$ cat src/rtl/ascon_pkg.sv
// Shared types and constants for the bit-sliced Ascon feeder.
package ascon_pkg;

    localparam int unsigned LANE_W  = 64;
    localparam int unsigned CONST_W = 8;
    localparam int unsigned CNT_W   = $clog2(LANE_W);
    localparam int unsigned CIDX_W  = $clog2(CONST_W);

    typedef enum logic [1:0] {IDLE, LOAD, ROUND, DONE} ser_state_t;

    typedef logic [LANE_W-1:0] lane_t;

    // Upper nibble counts down while the lower nibble counts up with the round number.
    function automatic logic [CONST_W-1:0] round_const(input logic [3:0] r);
        logic [3:0] hi;
        hi = 4'd15 - r;
        return {hi, r};
    endfunction

endpackage

$ cat src/rtl/ascon_lane_shift_reg.sv
// One state word: parallel load, shift left by one per cycle, serial MSB out.
module ascon_lane_shift_reg
    import ascon_pkg::*;
(
    input  logic  clk,
    input  logic  rst,
    input  logic  load,
    input  logic  shift,
    input  lane_t din,
    output logic  msb
);

    lane_t lane_q;

    always_ff @(posedge clk or negedge rst) begin
        if (!rst) begin
            lane_q <= '0;
        end else if (load) begin
            lane_q <= din;
        end else if (shift) begin
            lane_q <= {lane_q[LANE_W-2:0], 1'b0};
        end
    end

    assign msb = lane_q[LANE_W-1];

endmodule

$ cat src/rtl/ascon_state_serializer.sv
// Streams the 320-bit Ascon initial state one bit-slice per cycle and paces the
// round windows (round-constant bit, start strobe, done) for a bit-sliced permutation core.
module ascon_state_serializer
    import ascon_pkg::*;
#(
    parameter int unsigned ROUNDS = 12
) (
    input  logic         clk,
    input  logic         rst,
    input  logic         load_valid,
    output logic         load_ready,
    input  logic [63:0]  iv,
    input  logic [127:0] key,
    input  logic [127:0] nonce,
    output logic [4:0]   input_data,
    output logic         constant,
    output logic         start_permutation,
    output logic [3:0]   round_idx,
    output logic         busy,
    output logic         done
);

    ser_state_t         state;
    logic [CNT_W-1:0]   bit_cnt;

    logic               accept;
    logic               shift_en;
    lane_t              lane_in [5];
    logic [4:0]         lane_msb;

    logic               last_bit;
    logic               last_win;
    logic [CNT_W-1:0]   cnt_nxt;
    logic [3:0]         idx_nxt;
    logic [CONST_W-1:0] rc_nxt;
    logic               const_nxt;

    assign accept   = load_valid && (state == IDLE);
    assign shift_en = (state == LOAD);

    assign lane_in[0] = iv;
    assign lane_in[1] = key[127:64];
    assign lane_in[2] = key[63:0];
    assign lane_in[3] = nonce[127:64];
    assign lane_in[4] = nonce[63:0];

    for (genvar i = 0; i < 5; i++) begin : g_lane
        ascon_lane_shift_reg u_lane (
            .clk   (clk),
            .rst   (rst),
            .load  (accept),
            .shift (shift_en),
            .din   (lane_in[i]),
            .msb   (lane_msb[4-i])
        );
    end

    // Lanes drain to zero during window 0, so later windows present zero slices.
    assign input_data = lane_msb;

    // Look one cycle ahead so the constant register lines up with the slice it belongs to.
    always_comb begin
        last_bit  = (bit_cnt == '0);
        last_win  = (round_idx == 4'(ROUNDS - 1));
        cnt_nxt   = last_bit ? CNT_W'(LANE_W - 1) : bit_cnt - CNT_W'(1);
        idx_nxt   = last_bit ? round_idx + 4'd1 : round_idx;
        rc_nxt    = round_const(4'(12 - ROUNDS) + idx_nxt);
        const_nxt = (cnt_nxt < CNT_W'(CONST_W)) ? rc_nxt[cnt_nxt[CIDX_W-1:0]] : 1'b0;
    end

    always_ff @(posedge clk or negedge rst) begin
        if (!rst) begin
            state             <= IDLE;
            bit_cnt           <= '0;
            round_idx         <= '0;
            constant          <= 1'b0;
            start_permutation <= 1'b0;
            busy              <= 1'b0;
            done              <= 1'b0;
            load_ready        <= 1'b1;
        end else begin
            done <= 1'b0;
            unique case (state)
                IDLE: begin
                    if (accept) begin
                        state             <= LOAD;
                        bit_cnt           <= CNT_W'(LANE_W - 1);
                        round_idx         <= '0;
                        constant          <= 1'b0;
                        start_permutation <= 1'b1;
                        busy              <= 1'b1;
                        load_ready        <= 1'b0;
                    end
                end
                LOAD, ROUND: begin
                    if (last_bit && last_win) begin
                        state             <= DONE;
                        constant          <= 1'b0;
                        start_permutation <= 1'b0;
                        busy              <= 1'b0;
                        done              <= 1'b1;
                    end else begin
                        bit_cnt   <= cnt_nxt;
                        round_idx <= idx_nxt;
                        constant  <= const_nxt;
                        if (last_bit) begin
                            state <= ROUND;
                        end
                    end
                end
                DONE: begin
                    state      <= IDLE;
                    round_idx  <= '0;
                    load_ready <= 1'b1;
                end
                default: begin
                    state <= IDLE;
                end
            endcase
        end
    end

endmodule

$ cat config.mk
export PLATFORM = ihp-sg13g2
export DESIGN_NAME = ascon_state_serializer
export DESIGN_NICKNAME = d
export VERILOG_FILES = /design/src/rtl/ascon_pkg.sv /design/src/rtl/ascon_lane_shift_reg.sv /design/src/rtl/ascon_state_serializer.sv
export SDC_FILE = /design/constraint.sdc
export NUM_CORES = 1
export LEC_CHECK = 0
export BUFFER_PORTS_ARGS = -buffer_cell sg13g2_buf_2
export CORE_ASPECT_RATIO = 2
export CORE_MARGIN = 35
export CORE_UTILIZATION = 30
export CTS_BUF_LIST = sg13g2_buf_4
export CTS_CLUSTER_SIZE = 7
export DETAILED_ROUTE_END_ITERATION = 6
export PLACE_DENSITY = 0.48
export SLEW_MARGIN = 10
export SYNTH_ARGS = -nofsm -noshare
export SYNTH_HDL_FRONTEND = slang
export SYNTH_SLANG_ARGS = --single-unit
$ cat constraint.sdc
create_clock -name clk -period 3.1 [get_ports clk]
set_input_delay 0.62 -clock clk [delete_from_list [all_inputs] [get_ports clk]]
set_output_delay 0.62 -clock clk [all_outputs]
set_load 0.05 [all_outputs]
==> out/qor.txt, run 1 <==
WHS Path Cells: 2
Unrepaired setup endpoints after global routing: false
Fin. Hold Viols: 0
Setup Viol. Count Final: 0
Antenna violations before repair: 1
Synthesized net count: 1,826
Chip width: 281.6 um
Slew Limit Headroom: 0.8755
Predominant post-synthesis flop cell: dfrbpq_1
Routability congestion estimate: 0.5534
Clk slew on worst S/H paths: 0.05 ns
DR iter-0 viols: 675
Drt first pass iters: 5
Setup Skew: 0.01252 ns
Top routing layer used: Metal4
Peak VDD IR: 6.418 mV
Hold Crit Class: reg -> reg
Area contributors post-synth: dfrbpq_1 (61%), nand2_1 (17%), a22oi_1 (13%)
Setup tns final: 0 ns
RR Endpoint: g_lane[4].u_lane.lane_q[26]
Critical Path AT: 2.23 ns
CP Launch Type: register
Final Max Tran Viols: 0
Vias per inst: 6.169
Power per cell area: 254.7 nW/um2
First-pass GRT wire length: 104.2 mm
Most common cell on crit path: buf_1
WL final: 71.73 mm
Hold-fix buffers at CTS: 0
ANT nets after route: 0
CP Max Fanout: 8
Synth warnings: 1
TritonCTS clock tree: done
Required @ worst endpoint: 3.42 ns
Max-fanout violation count: 1
Post-Layout Inst Area: 31,390 um2
CTS sink cnt: 336
# DRC: 0
Sequential share of the synthesized area: 0.6127
CORE AREA: 88,620 um2
Area Overhead vs Synth: 16.81%
Min cycle time layout: 1.913 ns
Tap cells: 0
Finished Core Util: 0.3543
Final net count: 2,330
R2R setup slack: 1.19 ns
Status: finished with violations
DP Area: 30,170 um2
Worst skew pair latency: 0.45 ns
Yosys top cell by area: dfrbpq_1
Largest net degree at the start of global routing: 9
Site Rows: 111
Post_cts resized: 0
Fmax: 0.5228 GHz
R2R cell count: 9
Fin Hold WS: 0.2901 ns
Netlist cell types: 32
Metal4 WL: 1.372 mm
CTS Buffer Depth: 3
Wirelength per Cell: 34.95 um
Slowest cell on the critical path: dfrbpq_1
Setup CP Type: reg -> reg
Share of cells above drive strength 1: 0.2130
I/O pin cnt: 337
Mapped Cells: 1,503
CP Cell Sequence: nor2b_2 -> buf_2 -> buf_1 -> buf_1 -> buf_1 -> buf_1 -> buf_1 -> a22oi_1 -> nand2_1
Routed Metal2 length: 37.03 mm
Port-buffer cells: 336
Initial Utilization: 0.3033
Leak pwr: 3693 nW
Die height: 493.3 um
Clock root buffer: buf_4
Post-CTS Repair Setup Buffers: 0
Flops & latches, synth: 336
Synth Cell Area: 26,880 um2
H-tree depth: 3
Total grt overflow: 0
Vias: 12,660
Setup crit end kind: register
Hold Path End: g_lane[2].u_lane.lane_q[32]
Fillers: 5,799
RR Startpoint: state[0]
Metal3 wire length: 33.33 mm
GRT Util Overall: 0.06641
Mapped Avg Cell Area: 17.88 um2
Violated checks: fanout limit
Total power: 0.007998 W
Num CTS Buffers: 65
Max incr delay on CP: 0.29 ns
HPWL Detailed: 58.33 mm
Max-cap viol count: 0
Period utilization: 0.6170
Vias in the first global route: 13,460
Die area: 138,900 um2
Area share of the leading cell type in the synthesized netlist: 0.6127
Start point of the worst hold path: g_lane[2].u_lane.lane_q[32]
Slew @ Worst Pin: 0.3123 ns
## critical path, delay by kind of cell (launching register included)
kind                   cells  cell delay [ns]
AOI/OAI and AO/OA          1             0.11
buffers and inverters      6             1.12
DFF                        1             0.29
and+or+nand+nor            2             0.27
## kinds of logic after synthesis
| group | count (synthesis) | share of synthesized area |
|---|---|---|
| flops | 336 | 0.6127 |
| buf+inv | 133 | 0.05484 |
| simple gates | 688 | 0.1915 |
| xor+xnor | 2 | 0.001081 |
| compound gates | 340 | 0.1365 |
| mux | 4 | 0.003444 |
## per-layer routing
metal | global-route usage | vias up
Metal5 | 0 | -
Metal4 | 0 | 0
Metal3 | 0.1086 | 187
Metal2 | 0.1623 | 5951
Metal1 | - | 6521
## synthesized netlist by cell type, types with 2 or more instances
master      n
buf_2      59
nor2_2      2
xor2_1      2
nand2_1   638
buf_8      11
a21oi_1     5
nand4_1     2
nand3_1    11
buf_4      28
buf_1      23
nor3_1      5
o21ai_1    14
mux2_1      3
nor2b_2     2
inv_1      11
and2_1      2
or3_1       2
nor2_1      7
nand2b_1    7
dfrbpq_1  336
nor3_2      4
a22oi_1   316
a21o_1      4
## where the power goes
part	switching [W]	internal, W	total [W]
Combinational	0.000124	0.000118	0.000242
Clock	0.00111	0.000821	0.00193
Sequential	0.00000234	0.00582	0.00582
## flip-flops by register name, indices dropped and copies added, names as in the netlist
| register | flops |
|---|---|
| done | 1 |
| state | 2 |
| round_idx | 4 |
| g_lane.u_lane.lane_q | 320 |
| busy | 1 |
| bit_cnt | 6 |
| constant | 1 |
| load_ready | 1 |
## how the worst max path moves through the flow
stage	cells after the start	slack, ns	to	startpoint
after detailed placement	9	0.84	g_lane[1].u_lane.lane_q[43]	load_valid
after CTS	9	1.13	g_lane[4].u_lane.lane_q[26]	state[0]
final	9	1.19	g_lane[4].u_lane.lane_q[26]	state[0]
after global routing	9	0.93	g_lane[4].u_lane.lane_q[24]	state[0]
after floorplan	8	1.77	g_lane[1].u_lane.lane_q[49]	load_valid
after global placement	9	0.90	g_lane[1].u_lane.lane_q[25]	load_valid
## stage by stage
step,setup WS [ns],std cells
6_report,1.187,2052
5_1_grt,0.9257,2047
4_1_cts,1.135,2047
3_5_place_dp,0.8367,1940
3_3_place_gp,0.8963,1940
2_1_floorplan,1.772,1503
## layout by cell type, fill, tap and decap left out, drive strengths merged
master     count
a21o           4
a21oi          6
a22oi        316
and2           2
antennanp      5
buf          624
dfrbpq       336
inv           53
mux2           3
mux4           1
nand2        638
nand2b         8
nand3         11
nand4          2
nor2           9
nor2b          3
nor3           9
nor4           2
o21ai         14
or2            2
or3            2
xor2           2
## cell type report
cell class                 instances  area, um2  area share
clock buffer                      65      943.5     0.03005
inverter                          11      59.88    0.001907
antenna                            5      27.22   0.0008669
sequential                       336      16460      0.5243
timing repair buffer             559       4707      0.1499
clock inverter                    42      254.0    0.008091
multi-input combinational       1034       8943      0.2849
No activity file was read; power rests on OpenSTA's default activity.
==> inputs of run 2 (changes only) <==
--- a/config.mk
+++ b/config.mk
@@ -5,6 +5,7 @@
 export SDC_FILE = /design/constraint.sdc
 export NUM_CORES = 1
 export LEC_CHECK = 0
+export ABC_AREA = 1
 export BUFFER_PORTS_ARGS = -buffer_cell sg13g2_buf_2
 export CORE_ASPECT_RATIO = 2
 export CORE_MARGIN = 35
@@ -12,7 +13,7 @@
 export CTS_BUF_LIST = sg13g2_buf_4
 export CTS_CLUSTER_SIZE = 7
 export DETAILED_ROUTE_END_ITERATION = 6
-export PLACE_DENSITY = 0.48
+export PLACE_DENSITY = 0.51
 export SLEW_MARGIN = 10
 export SYNTH_ARGS = -nofsm -noshare
 export SYNTH_HDL_FRONTEND = slang
==> constraint.sdc (replaced) <==
create_clock -name clk -period 1.6 [get_ports clk]
set_input_delay 0.32 -clock clk [delete_from_list [all_inputs] [get_ports clk]]
set_output_delay 0.32 -clock clk [all_outputs]
set_load 0.05 [all_outputs]
==> out/qor.txt, run 2 <==
Status: finished clean
Unrepaired setup endpoints after global routing: false
Hold Path End: g_lane[3].u_lane.lane_q[28]
Inserted Diodes: 0 (-5)
Synthesized net count: 1,823 (-0.16%)
Yosys top cell by area: dfrbpq_1
Max-fanout violation count: 0 (-1)
Mapped Cells: 1,500 (-0.20%)
Wirelength per Cell: 34.26 um (-2.0%)
Hold-fix buffers at CTS: 0 (unchanged)
Max reg flops: 320 (unchanged)
I/O pin cnt: 337 (unchanged)
R2R setup slack: 0.18 ns (-1.01 ns)
Die area: 135,900 um2 (-2.2%)
Routability congestion estimate: 0.5549 (+0.27%)
Regs by FF count: g_lane.u_lane.lane_q: 320 flops, bit_cnt: 6 flops, round_idx: 4 flops
Post-CTS Repair Setup Buffers: 0 (unchanged)
Max-cap viol count: 0 (unchanged)
CP Max Fanout: 8 (unchanged)
Clock root buffer: buf_4
Vias in the first global route: 13,500 (+0.30%)
Commonest non-fill, non-tap cell in the layout: buf_2
CP Cell Sequence: inv_1 -> nand3_1 -> inv_1 -> nor2_1 -> inv_1 -> buf_8 -> buf_4 -> buf_2 -> buf_1 -> o21ai_1
Tap cells: 0 (unchanged)
TritonCTS clock tree: done
Port-buffer cells: 336 (unchanged)
Share of cells above drive strength 1: 0.2225 (+0.009541)
Finished Core Util: 0.3794 (+0.02508)
Commonest cells after routing, fill and taps aside: buf_2 (381), inv_1 (370), dfrbpq_1 (336)
Critical Path AT: 1.72 ns (-0.51 ns)
Setup Skew: 0.01055 ns (-0.001975 ns)
Slowest cell on the critical path: dfrbpq_1
Synth warnings: 1 (unchanged)
Synth cell count leaders: inv_1 (342), dfrbpq_1 (336), o21ai_1 (332), a22oi_1 (318), buf_1 (108)
First-pass GRT wire length: 104.7 mm (+0.43%)
Min cycle time layout: 1.419 ns (-0.4942 ns)
Fin. Hold Viols: 0 (unchanged)
DR iter-0 viols: 697 (+3.3%)
Final net count: 2,422 (+3.9%)
Chip width: 278.7 um (-1.0%)
Peak VDD IR: 5.907 mV (-8.0%)
Site Rows: 109 (-1.8%)
ANT nets after route: 0 (unchanged)
Total grt overflow: 0 (unchanged)
Setup Viol. Count Final: 0 (unchanged)
Post_cts resized: 0 (unchanged)
Largest Register: g_lane.u_lane.lane_q
Flops & latches, synth: 336 (unchanged)
Drt first pass iters: 5 (unchanged)
Vias: 12,860 (+1.6%)
Leak pwr: 3475 nW (-5.9%)
Sequential share of the synthesized area: 0.6299 (+0.01719)
Fmax: 0.7049 GHz (+35%)
Area Overhead vs Synth: 24.55%
Most common cell on crit path: inv_1
CTS Buffer Depth: 3 (unchanged)
Slew @ Worst Pin: 0.2844 ns (-0.02784 ns)
Netlist cell types: 19 (-41%)
Setup tns final: 0 ns (unchanged)
Setup crit end kind: register
Final Max Tran Viols: 0 (unchanged)
CP Launch Type: register
Count leader, synth: inv_1
Largest net degree at the start of global routing: 9 (unchanged)
Area contributors post-synth: dfrbpq_1 (63%), a22oi_1 (13%), o21ai_1 (12%)
Initial Utilization: 0.3046 (+0.001295)
H-tree depth: 3 (unchanged)
Num CTS Buffers: 63 (-3.1%)
Mapped Avg Cell Area: 17.43 um2 (-2.5%)
Required @ worst endpoint: 1.90 ns (-1.52 ns)
WL final: 72.97 mm (+1.7%)
RR Endpoint: g_lane[2].u_lane.lane_q[3]
Hold Crit Class: in -> reg
Vias per inst: 6.039 (-2.1%)
Slew Limit Headroom: 0.8866 (+0.01111)
Area share of the leading cell type in the synthesized netlist: 0.6299 (+0.01719)
Start point of the worst hold path: nonce[92]
# DRC: 0 (unchanged)
CTS sink cnt: 336 (unchanged)
Period utilization: 0.8866 (+0.2696)
Predominant post-synthesis flop cell: dfrbpq_1
Antenna violations before repair: 0 (-1)
GRT Util Overall: 0.06884 (+0.002429)
Clk slew on worst S/H paths: 0.05 ns (about the same)
Worst skew pair latency: 0.44 ns (about the same)
WHS Path Cells: 3 (+1)
Setup CP Type: reg -> reg
RR Startpoint: state[1]
Die height: 487.5 um (-1.2%)
CORE AREA: 85,830 um2 (-3.1%)
R2R cell count: 10 (+1)
HPWL Detailed: 59.73 mm (+2.4%)
Family with the most delay on the worst path: buffers and inverters
CP bufs+invs: 7 (+1)
Power per cell area: 448.4 nW/um2 (+76%)
Synth Cell Area: 26,140 um2 (-2.7%)
Max incr delay on CP: 0.21 ns (-0.08 ns)
[run 2: cell count changes in the layout (fill, tap and decap cells not counted), sizes merged, moves of 5 or more]
cell         change
nand2b           -7
dlygate4sd3     +49
nor3             -7
buf             +39
inv            +320
o21ai          +318
antennanp        -5
nand2          -615
[run 2: worst register-to-register path: stages, from the launching register on]
cell and delay (ns):
dfrbpq_1 0.21, inv_1 0.08, nand3_1 0.11, inv_1 0.08
nor2_1 0.05, inv_1 0.14, buf_8 0.13, buf_4 0.12
buf_2 0.09, buf_1 0.19, o21ai_1 0.10
[run 2: final cells by class]
type / instances / area [um2]
fillers: 5536 / 53270
clock buffers: 65 / 943.5
inverters: 342 / 1862
repair buffers: 647 / 6131
clock inverters: 31 / 177.8
multi-input cells: 709 / 6987
flip-flops and latches: 336 / 16460
[run 2: kinds of logic (layout without fill, tap and decap cells)]
family                    count (synthesis)  count (layout)  share of synthesized area
and+or+nand+nor                          52              52                    0.01701
DFF                                     336             336                     0.6299
AOI/OAI and AO/OA                       656             656                     0.2494
buffers and inverters                   455            1085                     0.1032
xor gates and xnor gates                  1               1                  0.0005555
[run 2: worst max-delay path by stage]
stage          startpoint                          end  slack, ns  cells after the start
6_report         state[1]   g_lane[2].u_lane.lane_q[3]       0.18                     10
5_1_grt          state[1]   g_lane[2].u_lane.lane_q[3]       0.02                     10
4_1_cts          state[1]   g_lane[2].u_lane.lane_q[3]       0.13                     10
3_5_place_dp          rst  g_lane[3].u_lane.lane_q[20]      0.003                      6
3_3_place_gp   load_valid  g_lane[2].u_lane.lane_q[38]       0.09                      9
2_1_floorplan  load_valid  g_lane[0].u_lane.lane_q[10]       0.22                     10
[run 2: routing by layer]
metal   vias up  share of wire  global-route usage  routed length [um]
Metal5        -              0                   0                   0
Metal4        0          0.017           0.0003441                1242
Metal3      154           0.44              0.1078               32440
Metal2     6030           0.54              0.1733               39290
Metal1     6679              -                   -                   -
[run 2: through the flow]
step | hold slack (ns) | cell area, um2 | std cells | power [W] | setup WS [ns]
global placement | 0.2812 | 30610 | 1981 | 0.01106 | 0.08761
CTS | 0.02252 | 31760 | 2081 | 0.01460 | 0.1349
global route | 0.001084 | 32560 | 2130 | 0.01505 | 0.01959
floorplan | 0.2677 | 26140 | 1500 | 0.01058 | 0.2238
detailed placement | 0.2816 | 30640 | 1985 | 0.01106 | 0.003195
finish | 0.08690 | 32560 | 2130 | 0.01460 | 0.1814
[run 2: power by group]
group / internal [W] / switching [W] / total, W
clock: 0.00156 / 0.00205 / 0.00361
sequential: 0.0104 / 0 / 0.0104
combinational: 0.000311 / 0.000252 / 0.000563
total: 0.0123 / 0.00230 / 0.0146
